The PDK used here is IHP SG13G2 with a modified .lib file: the timing, capacitance and power values were changed, while the .lef, .gds and wire RC files are unchanged. All results below are for the modified .lib, and differ from what the original PDK gives.

==> src/rtl/rc4_stream_pkg.sv <==
// Shared types and width helpers for the RC4 keystream consumer blocks.
package rc4_stream_pkg;

  localparam int BYTE_W = 8;

  typedef logic [BYTE_W-1:0] byte_t;

  // Ceiling log2; clog2(1) = 0.
  function automatic int clog2(input int value);
    int r;
    int v;
    r = 0;
    v = 1;
    while (v < value) begin
      v = v << 1;
      r++;
    end
    return r;
  endfunction

endpackage

==> src/rtl/rc4_ks_fifo.sv <==
// Keystream byte FIFO; a push while full is taken only when a pop frees a slot the same cycle.
module rc4_ks_fifo
  import rc4_stream_pkg::*;
#(
  parameter int DEPTH = 16
) (
  input  logic  clk,
  input  logic  rst,
  input  logic  push,
  input  logic  pop,
  input  byte_t push_data,
  output logic  full,
  output logic  empty,
  output byte_t head
);

  localparam int AW = clog2(DEPTH);

  byte_t         mem [DEPTH];
  logic [AW-1:0] wr_ptr;
  logic [AW-1:0] rd_ptr;
  logic [AW:0]   count;
  logic          wr_en;
  logic          rd_en;

  assign full  = (count == (AW+1)'(DEPTH));
  assign empty = (count == '0);
  assign head  = mem[rd_ptr];
  assign rd_en = pop && !empty;
  assign wr_en = push && (!full || rd_en);

  always_ff @(posedge clk) begin
    if (wr_en) mem[wr_ptr] <= push_data;
  end

  always_ff @(posedge clk or negedge rst) begin
    if (!rst) begin
      wr_ptr <= '0;
      rd_ptr <= '0;
      count  <= '0;
    end else begin
      if (wr_en) wr_ptr <= wr_ptr + AW'(1);
      if (rd_en) rd_ptr <= rd_ptr + AW'(1);
      case ({wr_en, rd_en})
        2'b10:   count <= count + (AW+1)'(1);
        2'b01:   count <= count - (AW+1)'(1);
        default: count <= count;
      endcase
    end
  end

endmodule

==> src/rtl/rc4_xor_stream.sv <==
// XORs plaintext with buffered RC4 keystream onto a registered valid/ready output.
// Optional RC4-drop[n] discard of the first keystream bytes via macro RC4_DROP_EN.
module rc4_xor_stream
  import rc4_stream_pkg::*;
#(
  parameter int FIFO_DEPTH = 16,
  parameter int CNT_W      = 32,
  parameter int DROP_BYTES = 256
) (
  input  logic             clk,
  input  logic             rst,
  input  logic             ks_valid,
  input  logic [7:0]       ks_data,
  input  logic             pt_valid,
  input  logic [7:0]       pt_data,
  output logic             pt_ready,
  output logic             ct_valid,
  output logic [7:0]       ct_data,
  input  logic             ct_ready,
  output logic             ks_overflow,
  output logic [CNT_W-1:0] byte_count
);

  logic  dropping;
  logic  push;
  logic  fire;
  logic  fifo_full;
  logic  fifo_empty;
  byte_t fifo_head;

`ifdef RC4_DROP_EN
  localparam int DROP_W = (clog2(DROP_BYTES + 1) > 0) ? clog2(DROP_BYTES + 1) : 1;

  logic [DROP_W-1:0] drop_cnt;

  // Saturates at DROP_BYTES, after which every keystream byte is stored.
  assign dropping = (drop_cnt != DROP_W'(DROP_BYTES));

  always_ff @(posedge clk or negedge rst) begin
    if (!rst)                      drop_cnt <= '0;
    else if (ks_valid && dropping) drop_cnt <= drop_cnt + DROP_W'(1);
  end
`else
  assign dropping = 1'b0;
`endif

  assign push     = ks_valid && !dropping;
  assign pt_ready = !fifo_empty && (!ct_valid || ct_ready);
  assign fire     = pt_valid && pt_ready;

  rc4_ks_fifo #(
    .DEPTH(FIFO_DEPTH)
  ) u_fifo (
    .clk      (clk),
    .rst      (rst),
    .push     (push),
    .pop      (fire),
    .push_data(ks_data),
    .full     (fifo_full),
    .empty    (fifo_empty),
    .head     (fifo_head)
  );

  always_ff @(posedge clk or negedge rst) begin
    if (!rst) begin
      ct_valid    <= 1'b0;
      ct_data     <= '0;
      byte_count  <= '0;
      ks_overflow <= 1'b0;
    end else begin
      if (fire) begin
        ct_data    <= pt_data ^ fifo_head;
        ct_valid   <= 1'b1;
        byte_count <= byte_count + CNT_W'(1);
      end else if (ct_ready) begin
        ct_valid <= 1'b0;
      end
      // The rc4 core cannot be stalled, so a rejected push is a lost byte.
      if (push && fifo_full && !fire) ks_overflow <= 1'b1;
    end
  end

endmodule
==> config.mk <==
export PLATFORM = ihp-sg13g2
export DESIGN_NAME = rc4_xor_stream
export DESIGN_NICKNAME = d
export VERILOG_FILES = /design/src/rtl/rc4_stream_pkg.sv /design/src/rtl/rc4_ks_fifo.sv /design/src/rtl/rc4_xor_stream.sv
export SDC_FILE = /design/constraint.sdc
export NUM_CORES = 1
export LEC_CHECK = 0
export BUFFER_PORTS_ARGS = -buffer_cell sg13g2_buf_2
export CAP_MARGIN = 15
export CORE_MARGIN = 22
export CORE_UTILIZATION = 35
export CTS_BUF_LIST = sg13g2_buf_8
export DETAILED_ROUTE_END_ITERATION = 10
export GPL_TIMING_DRIVEN = 0
export LIB_FILES = /design/modified/sg13g2_stdcell_typ_1p20V_25C.lib
export PLACE_DENSITY = 0.53
export RECOVER_POWER = 100
export SKIP_CTS_REPAIR_TIMING = 1
export SYNTH_ARGS = -nofsm -noshare
export SYNTH_HDL_FRONTEND = slang
export SYNTH_HIERARCHICAL = 1
export SYNTH_SLANG_ARGS = --single-unit
==> constraint.sdc <==
create_clock -name clk -period 1.8 [get_ports clk]
set_clock_uncertainty 0.05 [all_clocks]
set_input_delay 0.36 -clock clk [delete_from_list [all_inputs] [get_ports clk]]
set_output_delay 0.36 -clock clk [all_outputs]
set_load 0.005 [all_outputs]
==> ihp-sg13g2_excerpts/config.mk <==
# From ihp-sg13g2/config.mk (excerpt)
# The design's config.mk overrides what is set with ?=.
export DONT_USE_CELLS += \
sg13g2_lgcp_1 \
sg13g2_sighold \
sg13g2_slgcp_1 \
sg13g2_dfrbp_2
export IO_PLACER_V ?= Metal2
export IO_PLACER_H ?= Metal3
export MIN_ROUTING_LAYER    ?= Metal2
export MAX_ROUTING_LAYER    ?= Metal5
==> ihp-sg13g2_excerpts/tech.lef <==
# From ihp-sg13g2/lef/sg13g2_tech.lef (excerpt)
LAYER Metal2
  TYPE ROUTING ;
  DIRECTION VERTICAL ;
  PITCH 0.48 ;
  WIDTH 0.20 ;
END Metal2
LAYER Metal3
  TYPE ROUTING ;
  DIRECTION HORIZONTAL ;
  PITCH 0.42 ;
  WIDTH 0.20 ;
END Metal3
LAYER Metal4
  TYPE ROUTING ;
  DIRECTION VERTICAL ;
  PITCH 0.48 ;
  WIDTH 0.20 ;
END Metal4
LAYER Metal5
  TYPE ROUTING ;
  DIRECTION HORIZONTAL ;
  PITCH 0.42 ;
  WIDTH 0.20 ;
END Metal5
# From ihp-sg13g2/lef/sg13g2_stdcell.lef (excerpt)
SITE CoreSite
  CLASS CORE ;
  SIZE 0.48 BY 3.78 ;
END CoreSite
==> ihp-sg13g2_excerpts/setRC.tcl <==
# From ihp-sg13g2/setRC.tcl (excerpt)
# kohm/um and pF/um, for estimates until the routed wires are extracted.
set_layer_rc -layer Metal2 -resistance 2.53519E-03 -capacitance 1.69121E-04
set_layer_rc -layer Metal3 -resistance 1.54329E-03 -capacitance 1.82832E-04
set_layer_rc -layer Metal4 -resistance 6.31424E-04 -capacitance 1.66454E-04
set_layer_rc -layer Metal5 -resistance 6.84051E-04 -capacitance 8.57431E-05
set_wire_rc -signal -resistance 2.07259E-03 -capacitance 1.73072E-04
set_wire_rc -clock -resistance 2.48603E-03 -capacitance 1.44812E-04
==> ihp-sg13g2_excerpts/modified/cells.lib <==
/* modified .lib: these are not the original PDK's values */
/* An excerpt, not the whole library; the values are the modified ones that the flow read. It holds,
   for a selection of cell families, the type with the most total area after synthesis (run 1). It
   also covers part of the worst setup path after layout (run 1). Delay tables are given for some
   arcs of that path, cut to the rows and columns near its slews and loads. Where several tables fit
   an arc's edges, the slowest sets its delay; tables that set no delay on this path are left out.
   Further tables are examples, with their first few index points only. Everything else is left out.
   */
/* /design/modified/sg13g2_stdcell_typ_1p20V_25C.lib (modified) */
library (sg13g2_stdcell_typ_1p20V_25C) {
  delay_model : table_lookup;
  capacitive_load_unit (1,pf);
  leakage_power_unit : "1pW";
  time_unit : "1ns";
  voltage_unit : "1V";
  input_threshold_pct_fall : 50;
  input_threshold_pct_rise : 50;
  nom_voltage : 1.2;
  output_threshold_pct_fall : 50;
  output_threshold_pct_rise : 50;
  slew_lower_threshold_pct_fall : 20;
  slew_lower_threshold_pct_rise : 20;
  slew_upper_threshold_pct_fall : 80;
  slew_upper_threshold_pct_rise : 80;
  power_lut_template (POWER_7x7ds1) {
    variable_1 : input_transition_time;
    variable_2 : total_output_net_capacitance;
  }
  lu_table_template (TIMING_DELAY_7x7ds1) {
    variable_1 : input_net_transition;
    variable_2 : total_output_net_capacitance;
  }
  power_lut_template (passive_POWER_7x1ds1) {
    variable_1 : input_transition_time;
  }
  cell (sg13g2_a21oi_1) {
    area : 9.072;
    cell_leakage_power : 106.464;
    pin (Y) {
      direction : "output";
      function : "!((A1*A2)+B1)";
      timing () {
        related_pin : "A1";
        timing_sense : negative_unate;
        timing_type : combinational;
        cell_rise (TIMING_DELAY_7x7ds1) {
          index_1 ("0.0186, 0.0966, 0.174");
          index_2 ("0.001, 0.0234, 0.039");
          values ( \
            "0.0370591, 0.141175, 0.212301", \
            "0.0573918, 0.166818, 0.238279", \
            "0.0685219, 0.188377, 0.260747" \
          );
        }
      }
    }
    pin (A1) {
      direction : "input";
      capacitance : 0.00235086;
    }
    pin (A2) {
      direction : "input";
      capacitance : 0.0023786;
    }
    pin (B1) {
      direction : "input";
      capacitance : 0.00224507;
    }
  }
  cell (sg13g2_and3_1) {
    area : 12.7008;
    cell_leakage_power : 148.129;
    pin (X) {
      direction : "output";
      function : "(A*B*C)";
    }
    pin (A) {
      direction : "input";
      capacitance : 0.00207929;
    }
    pin (B) {
      direction : "input";
      capacitance : 0.00206182;
    }
    pin (C) {
      direction : "input";
      capacitance : 0.00206843;
    }
  }
  cell (sg13g2_and3_2) {
    area : 12.7008;
    pin (X) {
      direction : "output";
      function : "(A*B*C)";
      timing () {
        related_pin : "C";
        timing_sense : positive_unate;
        timing_type : combinational;
        cell_fall (TIMING_DELAY_7x7ds1) {
          index_1 ("0.0186, 0.0966, 0.174");
          index_2 ("0.001, 0.0468");
          values ( \
            "0.0688538, 0.125158", \
            "0.103206, 0.160129", \
            "0.128579, 0.187096" \
          );
        }
      }
    }
    pin (A) {
      direction : "input";
      capacitance : 0.00209466;
    }
    pin (B) {
      direction : "input";
      capacitance : 0.00206965;
    }
    pin (C) {
      direction : "input";
      capacitance : 0.00207283;
    }
  }
  cell (sg13g2_buf_1) {
    area : 7.2576;
    cell_leakage_power : 129.071;
    pin (X) {
      direction : "output";
      function : "A";
      timing () {
        related_pin : "A";
        timing_sense : positive_unate;
        timing_type : combinational;
        cell_fall (TIMING_DELAY_7x7ds1) {
          index_1 ("0.0186, 0.0966");
          index_2 ("0.001, 0.0234");
          values ( \
            "0.0331999, 0.0679713", \
            "0.0538532, 0.0895457" \
          );
        }
      }
    }
    pin (A) {
      direction : "input";
      capacitance : 0.00196915;
    }
  }
  cell (sg13g2_dfrbpq_1) {
    area : 48.9888;
    cell_leakage_power : 581.988;
    pin (Q) {
      direction : "output";
      function : "IQ";
      timing () {
        related_pin : "CLK";
        timing_sense : non_unate;
        timing_type : rising_edge;
        cell_fall (TIMING_DELAY_7x7ds1) {
          index_1 ("0.0186, 0.0966, 0.174");
          index_2 ("0.001, 0.0234");
          values ( \
            "0.126514, 0.171477", \
            "0.157353, 0.202419", \
            "0.178085, 0.223128" \
          );
        }
      }
    }
    pin (CLK) {
      direction : "input";
      capacitance : 0.00271429;
      internal_power () {
        rise_power (passive_POWER_7x1ds1) {
          index_1 ("0.0186, 0.0966, 0.174");
          values ( \
            "0.0165702, 0.0159907, 0.0160303" \
          );
        }
      }
    }
    pin (D) {
      direction : "input";
      capacitance : 0.00139123;
    }
    pin (RESET_B) {
      direction : "input";
      capacitance : 0.00498493;
    }
    ff (IQ,IQN) {
      clear : "RESET_B'";
      clocked_on : "CLK";
      next_state : "D";
    }
  }
  cell (sg13g2_inv_1) {
    area : 5.4432;
    cell_leakage_power : 49.7725;
    pin (Y) {
      direction : "output";
      function : "!(A)";
      timing () {
        related_pin : "A";
        timing_sense : negative_unate;
        timing_type : combinational;
        cell_rise (TIMING_DELAY_7x7ds1) {
          index_1 ("0.0186, 0.0966");
          index_2 ("0.001, 0.0234, 0.039");
          values ( \
            "0.0113106, 0.0466933, 0.0704754", \
            "0.0219084, 0.0700585, 0.0947881" \
          );
        }
      }
    }
    pin (A) {
      direction : "input";
      capacitance : 0.00249468;
    }
  }
  cell (sg13g2_mux2_1) {
    area : 18.144;
    cell_leakage_power : 357.192;
    pin (X) {
      direction : "output";
      function : "(!S*A0)+(S*A1)";
      timing () {
        related_pin : "S";
        timing_sense : negative_unate;
        timing_type : combinational;
        when : "(A0 * !A1)";
        cell_fall (TIMING_DELAY_7x7ds1) {
          index_1 ("0.0966, 0.174");
          index_2 ("0.001, 0.0234, 0.039");
          values ( \
            "0.122114, 0.168978, 0.194715", \
            "0.137219, 0.183999, 0.209841" \
          );
        }
      }
      internal_power () {
        related_pin : "S";
        rise_power (POWER_7x7ds1) {
          index_1 ("0.0186, 0.0966");
          index_2 ("0.001, 0.0234, 0.039");
          values ( \
            "0.0104383, 0.010876, 0.0109076", \
            "0.0103332, 0.0107487, 0.0108159" \
          );
        }
      }
    }
    pin (A0) {
      direction : "input";
      capacitance : 0.00236347;
    }
    pin (A1) {
      direction : "input";
      capacitance : 0.00245192;
    }
    pin (S) {
      direction : "input";
      capacitance : 0.00429276;
    }
  }
  cell (sg13g2_nand2b_2) {
    area : 14.5152;
    pin (Y) {
      direction : "output";
      function : "!(!A_N*B)";
      timing () {
        related_pin : "A_N";
        timing_sense : positive_unate;
        timing_type : combinational;
        cell_rise (TIMING_DELAY_7x7ds1) {
          index_1 ("0.0186, 0.0966");
          index_2 ("0.001, 0.0468, 0.078");
          values ( \
            "0.0549993, 0.110346, 0.145613", \
            "0.0869243, 0.14278, 0.178065" \
          );
        }
      }
    }
    pin (A_N) {
      direction : "input";
      capacitance : 0.00241965;
    }
    pin (B) {
      direction : "input";
      capacitance : 0.00617723;
    }
  }
  cell (sg13g2_nand4_1) {
    area : 10.8864;
    cell_leakage_power : 146.515;
    pin (Y) {
      direction : "output";
      function : "!(A*B*C*D)";
    }
    pin (A) {
      direction : "input";
      capacitance : 0.00315813;
    }
    pin (B) {
      direction : "input";
      capacitance : 0.00331137;
    }
    pin (C) {
      direction : "input";
      capacitance : 0.00333198;
    }
    pin (D) {
      direction : "input";
      capacitance : 0.00329927;
    }
  }
  cell (sg13g2_nor2_1) {
    area : 7.2576;
    cell_leakage_power : 82.0943;
    pin (Y) {
      direction : "output";
      function : "!(A+B)";
    }
    pin (A) {
      direction : "input";
      capacitance : 0.00322312;
    }
    pin (B) {
      direction : "input";
      capacitance : 0.0030942;
    }
  }
  cell (sg13g2_nor2_2) {
    area : 10.8864;
    pin (Y) {
      direction : "output";
      function : "!(A+B)";
      timing () {
        related_pin : "B";
        timing_sense : negative_unate;
        timing_type : combinational;
        cell_rise (TIMING_DELAY_7x7ds1) {
          index_1 ("0.0186, 0.0966");
          index_2 ("0.001, 0.0234");
          values ( \
            "0.0260912, 0.0834264", \
            "0.0433313, 0.111923" \
          );
        }
      }
    }
    pin (A) {
      direction : "input";
      capacitance : 0.00615152;
    }
    pin (B) {
      direction : "input";
      capacitance : 0.00594058;
    }
  }
  cell (sg13g2_o21ai_1) {
    area : 9.072;
    cell_leakage_power : 98.7792;
    pin (Y) {
      direction : "output";
      function : "!((A1+A2)*B1)";
      timing () {
        related_pin : "A1";
        timing_sense : negative_unate;
        timing_type : combinational;
        cell_rise (TIMING_DELAY_7x7ds1) {
          index_1 ("0.0186, 0.0966, 0.174");
          index_2 ("0.001, 0.0234, 0.039");
          values ( \
            "0.0401049, 0.134176, 0.19859", \
            "0.057209, 0.153619, 0.218203", \
            "0.0683304, 0.170259, 0.235079" \
          );
        }
      }
    }
    pin (A1) {
      direction : "input";
      capacitance : 0.00286582;
    }
    pin (A2) {
      direction : "input";
      capacitance : 0.00283951;
    }
    pin (B1) {
      direction : "input";
      capacitance : 0.00272819;
    }
  }
  cell (sg13g2_or2_1) {
    area : 9.072;
    cell_leakage_power : 165.449;
    pin (X) {
      direction : "output";
      function : "(A+B)";
    }
    pin (A) {
      direction : "input";
      capacitance : 0.00202437;
    }
    pin (B) {
      direction : "input";
      capacitance : 0.00188364;
    }
  }
  cell (sg13g2_or4_1) {
    area : 14.5152;
    pin (X) {
      direction : "output";
      function : "(A+B+C+D)";
      timing () {
        related_pin : "A";
        timing_sense : positive_unate;
        timing_type : combinational;
        cell_fall (TIMING_DELAY_7x7ds1) {
          index_1 ("0.0186, 0.0966");
          index_2 ("0.001, 0.0234");
          values ( \
            "0.111795, 0.163975", \
            "0.127506, 0.179674" \
          );
        }
      }
    }
    pin (A) {
      direction : "input";
      capacitance : 0.00212204;
    }
    pin (B) {
      direction : "input";
      capacitance : 0.00204766;
    }
    pin (C) {
      direction : "input";
      capacitance : 0.0020208;
    }
    pin (D) {
      direction : "input";
      capacitance : 0.00195348;
    }
  }
  cell (sg13g2_tiehi) {
    area : 7.2576;
    cell_leakage_power : 67.9373;
    pin (L_HI) {
      direction : "output";
      function : "1";
    }
  }
  cell (sg13g2_xnor2_1) {
    area : 14.5152;
    cell_leakage_power : 202.558;
    pin (Y) {
      direction : "output";
      function : "!(A^B)";
      timing () {
        related_pin : "A";
        timing_sense : non_unate;
        timing_type : combinational;
        cell_rise (TIMING_DELAY_7x7ds1) {
          index_1 ("0.0186, 0.0966, 0.174");
          index_2 ("0.001, 0.0234, 0.039");
          values ( \
            "0.0391652, 0.134219, 0.19897", \
            "0.0589952, 0.15738, 0.222393", \
            "0.071314, 0.177384, 0.242959" \
          );
        }
      }
      internal_power () {
        related_pin : "B";
        rise_power (POWER_7x7ds1) {
          index_1 ("0.0186, 0.0966");
          index_2 ("0.001, 0.0234");
          values ( \
            "0.0113752, 0.0113279", \
            "0.010893, 0.0111184" \
          );
        }
      }
    }
    pin (A) {
      direction : "input";
      capacitance : 0.00522826;
    }
    pin (B) {
      direction : "input";
      capacitance : 0.00473213;
    }
  }
}
Results with the modified .lib:
=== The excerpt's cells in the synthesized netlist (run 1) ===
{| class="wikitable"
|+ Cells by type
! cell type !! count !! area of all instances (µm²)
|-
| dfrbpq_1 || 183 || 8965.0
|-
| mux2_1 || 137 || 2485.7
|-
| xnor2_1 || 42 || 609.6
|-
| buf_1 || 46 || 333.8
|-
| o21ai_1 || 25 || 226.8
|-
| nand4_1 || 18 || 196.0
|-
| nor2_1 || 22 || 159.7
|-
| a21oi_1 || 17 || 154.2
|-
| nor2_2 || 8 || 87.1
|-
| and3_1 || 6 || 76.2
|-
| inv_1 || 6 || 32.7
|-
| or2_1 || 2 || 18.1
|-
| nand2b_2 || 1 || 14.5
|-
| or4_1 || 1 || 14.5
|-
| and3_2 || 1 || 12.7
|-
| tiehi || 1 || 7.3
|-
| types not in the excerpt (20) || 153 || 2436.6
|-
| all cells || 669 || 15830.5
|}

=== Cell delays on the worst setup path of the routed design (run 1) ===
With extracted wires. A load is pins plus wire; the timer also models wire resistance, so a delay can differ from the table's value at that load.

* Kind: reg-to-reg
* Launch clock arrival: 0.1672 ns

{| class="wikitable"
|+ Arc by arc
! cell type !! arc !! edge in and out !! input wire delay (ns) !! input transition (ns) !! output load (pF) !! arc delay (ns)
|-
| dfrbpq_1 || CLK to Q || rise to fall || 0.0000 || 0.0167 || 0.0076 || 0.1390
|-
| buf_8 || A to X || fall to fall || 0.0000 || 0.0265 || 0.0256 || 0.0474
|-
| or4_1 || A to X || fall to fall || 0.0004 || 0.0157 || 0.0032 || 0.1164
|-
| buf_1 || A to X || fall to fall || 0.0000 || 0.0254 || 0.0198 || 0.0642
|-
| nor2_2 || B to Y || fall to rise || 0.0002 || 0.0438 || 0.0131 || 0.0646
|-
| nand2b_2 || A_N to Y || rise to rise || 0.0002 || 0.0617 || 0.0158 || 0.0906
|-
| nor2_1 || B to Y || rise to fall || 0.0001 || 0.0396 || 0.0085 || 0.0396
|-
| buf_1 || A to X || fall to fall || 0.0001 || 0.0462 || 0.0221 || 0.0732
|-
| buf_4 || A to X || fall to fall || 0.0003 || 0.0484 || 0.0607 || 0.0733
|-
| buf_2 || A to X || fall to fall || 0.0016 || 0.0386 || 0.0325 || 0.0702
|-
| buf_2 || A to X || fall to fall || 0.0016 || 0.0394 || 0.0300 || 0.0689
|-
| inv_1 || A to Y || fall to rise || 0.0003 || 0.0367 || 0.0137 || 0.0355
|-
| nand3_1 || B to Y || rise to fall || 0.0000 || 0.0354 || 0.0141 || 0.1126
|-
| and3_2 || C to X || fall to fall || 0.0002 || 0.1160 || 0.0109 || 0.1220
|-
| nand2_1 || A to Y || fall to rise || 0.0001 || 0.0292 || 0.0017 || 0.0224
|-
| dlygate4sd2_1 || A to X || rise to rise || 0.0000 || 0.0198 || 0.0124 || 0.1272
|-
| buf_2 || A to X || rise to rise || 0.0001 || 0.0382 || 0.0751 || 0.1092
|-
| mux2_1 || S to X || rise to fall || 0.0024 || 0.1004 || 0.0051 || 0.1314
|}

* Arrival time: 1.6824 ns
* Required time: 1.8266 ns
* Path slack: 0.1442 ns

Results with the modified .lib:
==> results of run 1 <==
-- how the worst max path moves through the flow --
stage / endpoint / slack (ps) / from / depth (start not counted)
global route: u_fifo/mem[7][2] / -0.8 / u_fifo/count[1] / 17
floorplan: u_fifo/mem[8][0] / 370 / u_fifo/count[2] / 14
global placement: u_fifo/mem[8][3] / -320 / u_fifo/count[3] / 13
finish: u_fifo/mem[7][0] / 140 / u_fifo/count[0] / 17
CTS: u_fifo/mem[8][7] / -250 / u_fifo/count[3] / 14
detailed placement: u_fifo/mem[8][3] / -240 / u_fifo/count[3] / 14
-- metrics by stage --
stage	area [µm²]	setup WS, ps	power (mW)
global route	18770	-0.8068	21.80
floorplan	16750	369.3	15.65
detailed placement	17500	-239.0	16.99
global placement	17250	-322.7	16.82
finish	18770	144.2	21.05
CTS	18700	-253.3	21.21
-- power by group through the flow --
stage,logic [mW],registers [mW],clock network (mW)
6_report,4.64,12.2,4.18
5_1_grt,5.03,12.4,4.40
4_1_cts,4.73,12.3,4.23
3_5_place_dp,4.70,12.3,0
3_3_place_gp,4.54,12.3,0
2_1_floorplan,3.56,12.1,0
-- worst max-delay path, stage by stage, from the launching register on --
cell,delay [ps]
dfrbpq_1,140
buf_8,50
or4_1,120
buf_1,60
nor2_2,60
nand2b_2,90
nor2_1,40
buf_1,70
buf_4,70
buf_2,70
buf_2,70
inv_1,40
nand3_1,110
and3_2,120
nand2_1,20
dlygate4sd2_1,130
buf_2,110
mux2_1,130
-- area by class of cell --
class | instances | area share [%]
Inverter | 6 | 0.1740
Sequential cell | 183 | 47.75
Timing Repair Buffer | 119 | 4.823
Tie cell | 128 | 4.948
Multi-Input combinational cell | 420 | 33.26
Clock inverter | 9 | 0.2609
Buffer | 59 | 2.629
Clock buffer | 49 | 6.156
-- per-layer routing --
metal	wire length, µm	track usage, %
Metal5	0	0
Metal4	300	0
Metal3	14710	10.82
Metal2	16500	15.37
-- flip-flops by register name (all words and copies together) (netlist names) --
register,cells
ct_data,8
ks_overflow,1
u_fifo/wr_ptr,4
ct_valid,1
u_fifo/count,5
u_fifo/mem,128
byte_count,32
u_fifo/rd_ptr,4
-- kinds of logic after synthesis --
logic type	count (synthesis)	synth area share (%)
AOI/OAI and AO/OA	50	3.059
xor gates and xnor gates	50	4.585
buffers and inverters	65	3.679
DFF	183	56.63
muxes	165	22.44
other	1	0.04585
and+or+nand+nor	155	9.559
-- placed cells by master, fill, tap and decap left out --
master,count
nor3_1,7
and3_1,6
nor3_2,2
buf_4,2
nand3b_1,4
nand2b_1,17
and2_1,7
xnor2_1,42
nand2_1,26
nor2_1,26
a22oi_1,3
and3_2,1
nand4_1,18
buf_1,144
nor2b_1,6
nand2b_2,1
o21ai_1,25
a221oi_1,4
and4_1,3
nand2_2,1
tiehi,128
nor4_2,3
nand3_1,16
or2_1,2
dfrbpq_1,183
xor2_1,8
mux4_1,28
nor2_2,4
or4_1,1
buf_8,51
a21o_1,1
dlygate4sd2_1,1
buf_2,29
a21oi_1,17
mux2_1,137
nor4_1,4
inv_1,15
==> run_results.csv, run 1 <==
group,metric,value,unit
routing,drc,0,
die,dieArea,65880,µm²
cts,cts.sinks,183,
logic_synthesis,synth_top_area_cell,"dfrbpq_1",
critical_path,cp.arrival,1680,ps
cts,clk_path_buf_depth,3,
sta,hold_ws,148.1,ps
logic_synthesis,yosysTopAreaCellShare,56.63,%
power_and_ir_drop,sw_frac_of_total,16.28,%
sta,worst_pin_slew,411.7,ps
hold_path,worstHoldStart,"ks_overflow",
logic_synthesis,yosysWarnings,4,
cts,h-tree-depth,5,
logic_synthesis,synthTopCellsByArea,"dfrbpq_1 57%, mux2_1 16%, mux4_1 6.7%",
critical_path,worstReg2RegEnd,"u_fifo/mem[7][0]",
critical_path,r2r_slack,140,ps
logic_synthesis,synth_cell_types,36,
hold_path,holdPathStages,2,
routing,ant_nets,0,
logic_synthesis,synth_area_per_cell,23.66,µm²
critical_path,crit_path_end_kind,"flip-flop",
critical_path,critical_path_class,"flip-flop to flip-flop",
placed_design,place_inst,885,
logic_synthesis,synthesis.area,15830,µm²
sta,hold_violations,0,
final_layout,nNetsFinal,987,
sta,finalSetupViolCount,0,
critical_path,rr_worst_depth,17,
power_and_ir_drop,vdd_drop_max,18.67,mV
die,tap_cells,0,
routing,post_drt_wl_per_cell,32.38,µm
die,io_pins,64,
critical_path,critPathRequiredTime,1830,ps
cts,cts_tree,"built",
cts,cts_root_buf,"buf_8",
placed_design,hpwl,22.94,mm
critical_path,cp-start-kind,"flip-flop",
logic_synthesis,yosysMostFrequentCell,"dfrbpq_1",
power_and_ir_drop,switching_power,3.426,mW
final_layout,register_area,8965,µm²
global_route,grt_pass1_vias,5970,
power_and_ir_drop,leakage,2044,nW
final_layout,multiInputGateArea,6243,µm²
global_route,grt_usage,6.431,%
hold_path,holdPathEnd,"ks_overflow",
routing,first_pass_iters,4,
cts,numCtsBuffers,49,
routing,vias_per_cell,5.746,
logic_synthesis,synth_ff_type,"dfrbpq_1",
global_route,grt_pass1_wl,46.14,mm
global_route,grt_max_degree,17,
job,cap_violations,0,
die,coreArea,44910,µm²
sta,drv_fanout,1,
logic_synthesis,ys_seq_area_share,56.63,%
placed_design,place.port_buffers,55,
sta,fmax,603.9,MHz
routing,dr_total_vias,5591,
hold_path,min_path_type,"flip-flop to flip-flop",
global_route,grt_antenna_before_repair,0,
logic_synthesis,netlist_instances,669,
die,fp.dieW,256.7,µm
placed_design,gp_congestion,0.4997,
sta,fin_crit_sh,91.99,%
final_layout,drive_above_1_share,9.661,%
routing,totalWireLength,31.50,mm
power_and_ir_drop,p_int,17.62,mW
sta,relSlewSlack,83.58,%
final_layout,antenna_cells,0,
global_route,globalRouteOverflowTotal,0,
power_and_ir_drop,pwr-share-seq,58.1,%
routing,drtIter0Drc,219,
sta,post-route-min-period,1656,ps
power_and_ir_drop,combPwrFrac,22.0,%
die,rows,56,
cts,path_clk_slew,20,ps
status,status,"finished, violations left",
status,violations,"fanout limit",
logic_synthesis,ys_ff_latch,183,
final_layout,post_layout_nonfiller_instances,973,
critical_path,critPathMaxFanout,8,
sta,slew_viol_final,0,
final_layout,final_core_util,41.80,%
die,die_h,256.7,µm
sta,setup_tns,0,ps
cts,clock_latency,170,ps
final_layout,syn_to_final_growth,18.59,%
die,start_util,35.25,%
logic_synthesis,synth_common_cells,"183 x dfrbpq_1, 137 x mux2_1, 46 x buf_1, 42 x xnor2_1, 28 x mux4_1",
critical_path,reg2reg_from,"u_fifo/count[0]",
final_layout,fill_cells,2697,
power_and_ir_drop,powerDensity,1121,nW/µm²
power_and_ir_drop,pwr-share-clk,19.9,%
No activity file was read; power rests on OpenSTA's default activity.
==> run 2, diff against run 1 <==
--- a/config.mk
+++ b/config.mk
@@ -8,12 +8,12 @@
 export BUFFER_PORTS_ARGS = -buffer_cell sg13g2_buf_2
 export CAP_MARGIN = 15
 export CORE_MARGIN = 22
-export CORE_UTILIZATION = 35
+export CORE_UTILIZATION = 61
 export CTS_BUF_LIST = sg13g2_buf_8
 export DETAILED_ROUTE_END_ITERATION = 10
 export GPL_TIMING_DRIVEN = 0
 export LIB_FILES = /design/modified/sg13g2_stdcell_typ_1p20V_25C.lib
-export PLACE_DENSITY = 0.53
+export PLACE_DENSITY = 0.85
 export RECOVER_POWER = 100
 export SKIP_CTS_REPAIR_TIMING = 1
 export SYNTH_ARGS = -nofsm -noshare
==> constraint.sdc (replaced) <==
create_clock -name clk -period 1.8 [get_ports clk]
set_clock_uncertainty 0.05 [all_clocks]
set_input_delay 0.45 -clock clk [delete_from_list [all_inputs] [get_ports clk]]
set_output_delay 0.45 -clock clk [all_outputs]
set_load 0.005 [all_outputs]
Results with the modified .lib:
==> run_results.csv, run 2 (same netlist as run 1, synthesis figures left out) <==
group,metric,value,unit
placed_design,gp_congestion,0.5408,
power_and_ir_drop,switching_power,3.491,mW
cts,path_clk_slew,20,ps
sta,hold_ws,157.4,ps
routing,first_pass_iters,4,
critical_path,r2r_slack,110,ps
die,start_util,62.01,%
sta,fmax,593.2,MHz
global_route,grt_max_degree,17,
critical_path,rr_worst_depth,15,
die,coreArea,25530,µm²
critical_path,critPathMaxFanout,8,
die,fp.dieW,205.1,µm
final_layout,nNetsFinal,975,
die,tap_cells,0,
job,cap_violations,0,
die,die_h,205.1,µm
cts,clock_latency,170,ps
global_route,grt_antenna_before_repair,0,
final_layout,largest_reg_flops,128,
status,status,"finished, violations left",
critical_path,cp.arrival,1710,ps
routing,post_drt_wl_per_cell,31.97,µm
critical_path,worstReg2RegEnd,"u_fifo/mem[13][3]",
global_route,globalRouteOverflowTotal,0,
status,violations,"fanout limit",
critical_path,critPathLaunch,"u_fifo/count[3]",
critical_path,crit_path_end_kind,"flip-flop",
routing,dr_total_vias,6027,
routing,vias_per_cell,6.272,
routing,drtIter0Drc,356,
power_and_ir_drop,vdd_drop_max,10.73,mV
sta,hold_violations,0,
routing,drc,0,
final_layout,stdcell_area,18680,µm²
power_and_ir_drop,p_int,17.59,mW
global_route,grt_pass1_vias,6194,
final_layout,drive_above_1_share,9.469,%
die,io_pins,64,
power_and_ir_drop,sw_frac_of_total,16.56,%
critical_path,critical_path_class,"flip-flop to flip-flop",
power_and_ir_drop,powerDensity,1128,nW/µm²
final_layout,antenna_cells,0,
sta,slew_viol_final,0,
sta,relSlewSlack,84.72,%
placed_design,hpwl,22.18,mm
critical_path,endpoint,"u_fifo/mem[13][3]",
hold_path,min_path_type,"flip-flop to flip-flop",
final_layout,reg_top3,"u_fifo/mem x128, byte_count x32, ct_data x8",
die,rows,42,
power_and_ir_drop,leakage,664.6,nW
sta,post-route-min-period,1686,ps
placed_design,placed_area,17510,µm²
global_route,grt_pass1_wl,46.39,mm
final_layout,fill_cells,1048,
critical_path,reg2reg_from,"u_fifo/count[3]",
cts,h-tree-depth,5,
power_and_ir_drop,combPwrFrac,22.1,%
sta,drv_fanout,1,
routing,ant_nets,0,
cts,cts.sinks,183,
power_and_ir_drop,pwr-share-clk,19.5,%
critical_path,cp-start-kind,"flip-flop",
cts,numCtsBuffers,49,
sta,fin_crit_sh,93.66,%
die,dieArea,42060,µm²
sta,worst_pin_slew,383.1,ps
placed_design,place.port_buffers,55,
final_layout,syn_to_final_growth,18.03,%
critical_path,critPathRequiredTime,1820,ps
final_layout,final_cell_mix,"183 x dfrbpq_1, 138 x buf_1, 137 x mux2_1",
routing,totalWireLength,30.72,mm
power_and_ir_drop,pwr-share-seq,58.4,%
sta,finalSetupViolCount,0,
sta,rsz0062_at_grt,"false",
cts,cts_tree,"built",
final_layout,max_flop_register,"u_fifo/mem",
global_route,grt_usage,9.679,%
cts,clk_path_buf_depth,3,
cts,cts_root_buf,"buf_8",
final_layout,final_common_cell,"dfrbpq_1",
run 2: cell count changes in the layout (fill, tap and decap cells not counted), sizes merged:
cell	previous run	this run
buf	226	215
dlygate4sd2	1	0
run 2: worst min-delay path by stage:
stage                  end  slack [ps]  depth (start not counted)        start
2_1_floorplan  ks_overflow         150                          2  ks_overflow
5_1_grt        ks_overflow         170                          2  ks_overflow
3_3_place_gp   ks_overflow         150                          2  ks_overflow
3_5_place_dp   ks_overflow         160                          2  ks_overflow
4_1_cts        ks_overflow         160                          2  ks_overflow
6_report       ks_overflow         160                          2  ks_overflow
run 2: layer usage:
| metal | track usage, % | wire [µm] |
|---|---|---|
| Metal4 | 0.3896 | 1311 |
| Metal5 | 0 | 23 |
| Metal3 | 14.86 | 13110 |
| Metal2 | 24.62 | 16280 |
run 2: stage by stage:
step	setup slack [ps]	std cells	util [%]	TNS (ps)	total power, mW
2_1_floorplan	291.2	796	-	0	15.65
5_1_grt	23.97	961	73.19	0	21.68
3_5_place_dp	-126.0	886	68.57	-5448	16.93
4_1_cts	-49.82	944	73.29	-470.5	21.11
3_3_place_gp	-155.9	851	67.58	-6090	16.58
6_report	114.1	961	73.19	0	21.08
run 2: power by group through the flow:
stage / combinational [mW] / sequential (mW) / clock, mW
after floorplan: 3.56 / 12.1 / 0
after global placement: 4.36 / 12.2 / 0
after detailed placement: 4.60 / 12.3 / 0
after CTS: 4.68 / 12.3 / 4.14
after global routing: 4.96 / 12.4 / 4.31
final: 4.65 / 12.3 / 4.12
run 2: worst max-delay path: stages (launching register included):
cell,delay (ps)
dfrbpq_1,190
or4_1,60
buf_1,70
nor2_2,40
nand2b_2,110
nor2_1,70
buf_1,70
buf_2,100
buf_1,80
buf_2,70
inv_1,40
nand3_1,80
nand3b_1,180
nor2_1,120
buf_1,120
mux2_1,130
run 2: cell type report:
| type | count | area [µm²] | area share [%] |
|---|---|---|---|
| multi-input cells | 420 | 6243 | 33.41 |
| clock buffers | 49 | 1156 | 6.186 |
| tie cells | 128 | 929.0 | 4.972 |
| repair buffers | 107 | 805.6 | 4.312 |
| flip-flops and latches | 183 | 8965 | 47.98 |
| plain buffers | 59 | 504.4 | 2.700 |
| clock inverters | 9 | 48.99 | 0.2622 |
| inverters | 6 | 32.66 | 0.1748 |
==> run 3, diff against run 2 <==
--- a/config.mk
+++ b/config.mk
@@ -8,12 +8,12 @@
 export BUFFER_PORTS_ARGS = -buffer_cell sg13g2_buf_2
 export CAP_MARGIN = 15
 export CORE_MARGIN = 22
-export CORE_UTILIZATION = 61
+export CORE_UTILIZATION = 48
 export CTS_BUF_LIST = sg13g2_buf_8
 export DETAILED_ROUTE_END_ITERATION = 10
 export GPL_TIMING_DRIVEN = 0
 export LIB_FILES = /design/modified/sg13g2_stdcell_typ_1p20V_25C.lib
-export PLACE_DENSITY = 0.85
+export PLACE_DENSITY = 0.69
 export RECOVER_POWER = 100
 export SKIP_CTS_REPAIR_TIMING = 1
 export SYNTH_ARGS = -nofsm -noshare
Results with the modified .lib:
==> run_results.csv, run 3 (same netlist as run 1, synthesis figures left out) <==
group,metric,value,unit
status,status,"finished, violations left",
status,violations,"fanout limit",
global_route,grt_max_degree,17,
hold_path,holdPathStages,2,
sta,hold_violations,0,
critical_path,rr_worst_depth,15,
die,rows,47,
critical_path,crit_path_end_kind,"flip-flop",
hold_path,min_path_type,"flip-flop to flip-flop",
final_layout,largest_reg_flops,128,
placed_design,place_inst,887,
routing,drtIter0Drc,294,
critical_path,reg2reg_from,"u_fifo/count[3]",
cts,path_clk_slew,20,ps
sta,slew_viol_final,0,
cts,numCtsBuffers,49,
critical_path,cp.arrival,1780,ps
final_layout,antenna_cells,0,
global_route,grt_pass1_wl,46.39,mm
sta,hold_ws,149.4,ps
critical_path,cp_cell_sequence,"or4_1, buf_1, nor2_2, nand2b_2, nor2_1, buf_1, buf_1, buf_1, buf_2, inv_1, and3_1, buf_1, nor3_2, nand2_1, mux2_1",
final_layout,syn_to_final_growth,18.97,%
hold_path,worstHoldStart,"ks_overflow",
critical_path,critPathMaxFanout,8,
sta,fmax,569.2,MHz
routing,post_drt_wl_per_cell,31.89,µm
power_and_ir_drop,finalPower,21.07,mW
critical_path,crit_path_frequent_cell,"buf_1",
global_route,globalRouteOverflowTotal,0,
routing,first_pass_iters,4,
power_and_ir_drop,leakage,1135,nW
sta,drv_fanout,1,
final_layout,max_flop_register,"u_fifo/mem",
routing,drc,0,
die,dieArea,50900,µm²
routing,dr_total_vias,5890,
critical_path,critPathRequiredTime,1820,ps
sta,fin_crit_sh,97.60,%
cts,h-tree-depth,5,
placed_design,hpwl,22.59,mm
sta,worst_pin_slew,318.4,ps
power_and_ir_drop,vdd_drop_max,13.51,mV
critical_path,cp_slowest_stage_delay,290,ps
die,die_h,225.6,µm
power_and_ir_drop,powerDensity,1119,nW/µm²
sta,relSlewSlack,87.30,%
routing,totalWireLength,30.55,mm
final_layout,drive_above_1_share,15.24,%
hold_path,holdPathEnd,"ks_overflow",
critical_path,critical_path_class,"flip-flop to flip-flop",
final_layout,final_cell_mix,"183 x dfrbpq_1, 137 x mux2_1, 128 x tiehi",
cts,cts_root_buf,"buf_8",
cts,clk_path_buf_depth,3,
die,io_pins,64,
die,tap_cells,0,
critical_path,critPathLaunch,"u_fifo/count[3]",
final_layout,post_layout_nonfiller_instances,958,
critical_path,slowest_stage,"nand2_1",
final_layout,reg_top3,"u_fifo/mem x128, byte_count x32, ct_data x8",
global_route,grt_antenna_before_repair,0,
cts,cts.sinks,183,
global_route,grt_pass1_vias,6253,
job,cap_violations,0,
routing,ant_nets,0,
sta,setup_tns,0,ps
die,fp.dieW,225.6,µm
critical_path,cp-start-kind,"flip-flop",
routing,vias_per_cell,6.148,
placed_design,gp_congestion,0.5494,
final_layout,final_common_cell,"dfrbpq_1",
cts,clock_latency,170,ps
placed_design,place.port_buffers,55,
die,start_util,49.11,%
cts,cts_tree,"built",
sta,post-route-min-period,1757,ps
die,coreArea,32230,µm²
global_route,grt_usage,8.060,%
sta,finalSetupViolCount,0,
critical_path,r2r_slack,40,ps
sta,rsz0062_at_grt,"true",
final_layout,nNetsFinal,972,
critical_path,worstReg2RegEnd,"u_fifo/mem[0][4]",
run 3: changes by cell type in the layout (fill, tap and decap cells not counted), moves of 3 or more:
cell / change
buf_8: +3
nor2_1: -4
buf_2: +47
nor2_2: +4
buf_1: -53
run 3: how the worst max path moves through the flow:
stage	endpoint	cells after the start
after floorplan	u_fifo/mem[8][0]	10
after global placement	u_fifo/mem[8][4]	11
after detailed placement	u_fifo/mem[8][6]	12
after CTS	u_fifo/mem[8][3]	15
after global routing	u_fifo/mem[1][4]	15
final	u_fifo/mem[0][4]	15
run 3: per-stage QoR:
step | worst slack [ps] | util [%] | instance area [µm²]
2_1_floorplan | 291.2 | - | 16750
3_3_place_gp | -189.2 | 53.52 | 17250
3_5_place_dp | -123.6 | 54.33 | 17510
4_1_cts | -75.29 | 58.07 | 18720
5_1_grt | -77.19 | 58.43 | 18830
6_report | 43.29 | 58.43 | 18830
run 3: layer usage:
layer   routed length [µm]  vias up  track usage [%]
Metal1                   -     3001                -
Metal2               15980     2751            19.76
Metal3               13650      132            13.11
Metal4                 868        6          0.07788
Metal5                  49        -                0
run 3: area by class of cell:
class | instances | area [µm²]
buffer | 59 | 551.6
clock inverter | 9 | 48.99
inverter | 6 | 32.66
tie | 128 | 929.0
fill | 1605 | 13400
multi-input combinational | 420 | 6280
sequential | 183 | 8965
clock buffer | 49 | 1156
timing repair buffer | 104 | 870.9
run 3: critical path, delay by kind of cell (launching register included):
| family | cells | cell delay (ps) |
|---|---|---|
| buf+inv | 7 | 530 |
| flops | 1 | 190 |
| mux | 1 | 150 |
| simple gates | 7 | 740 |
run 3: report_power, final:
part	switching, mW	internal [mW]	total [mW]
Combinational	1.76	2.92	4.68
Clock	1.10	3.02	4.12
Sequential	0.542	11.7	12.3
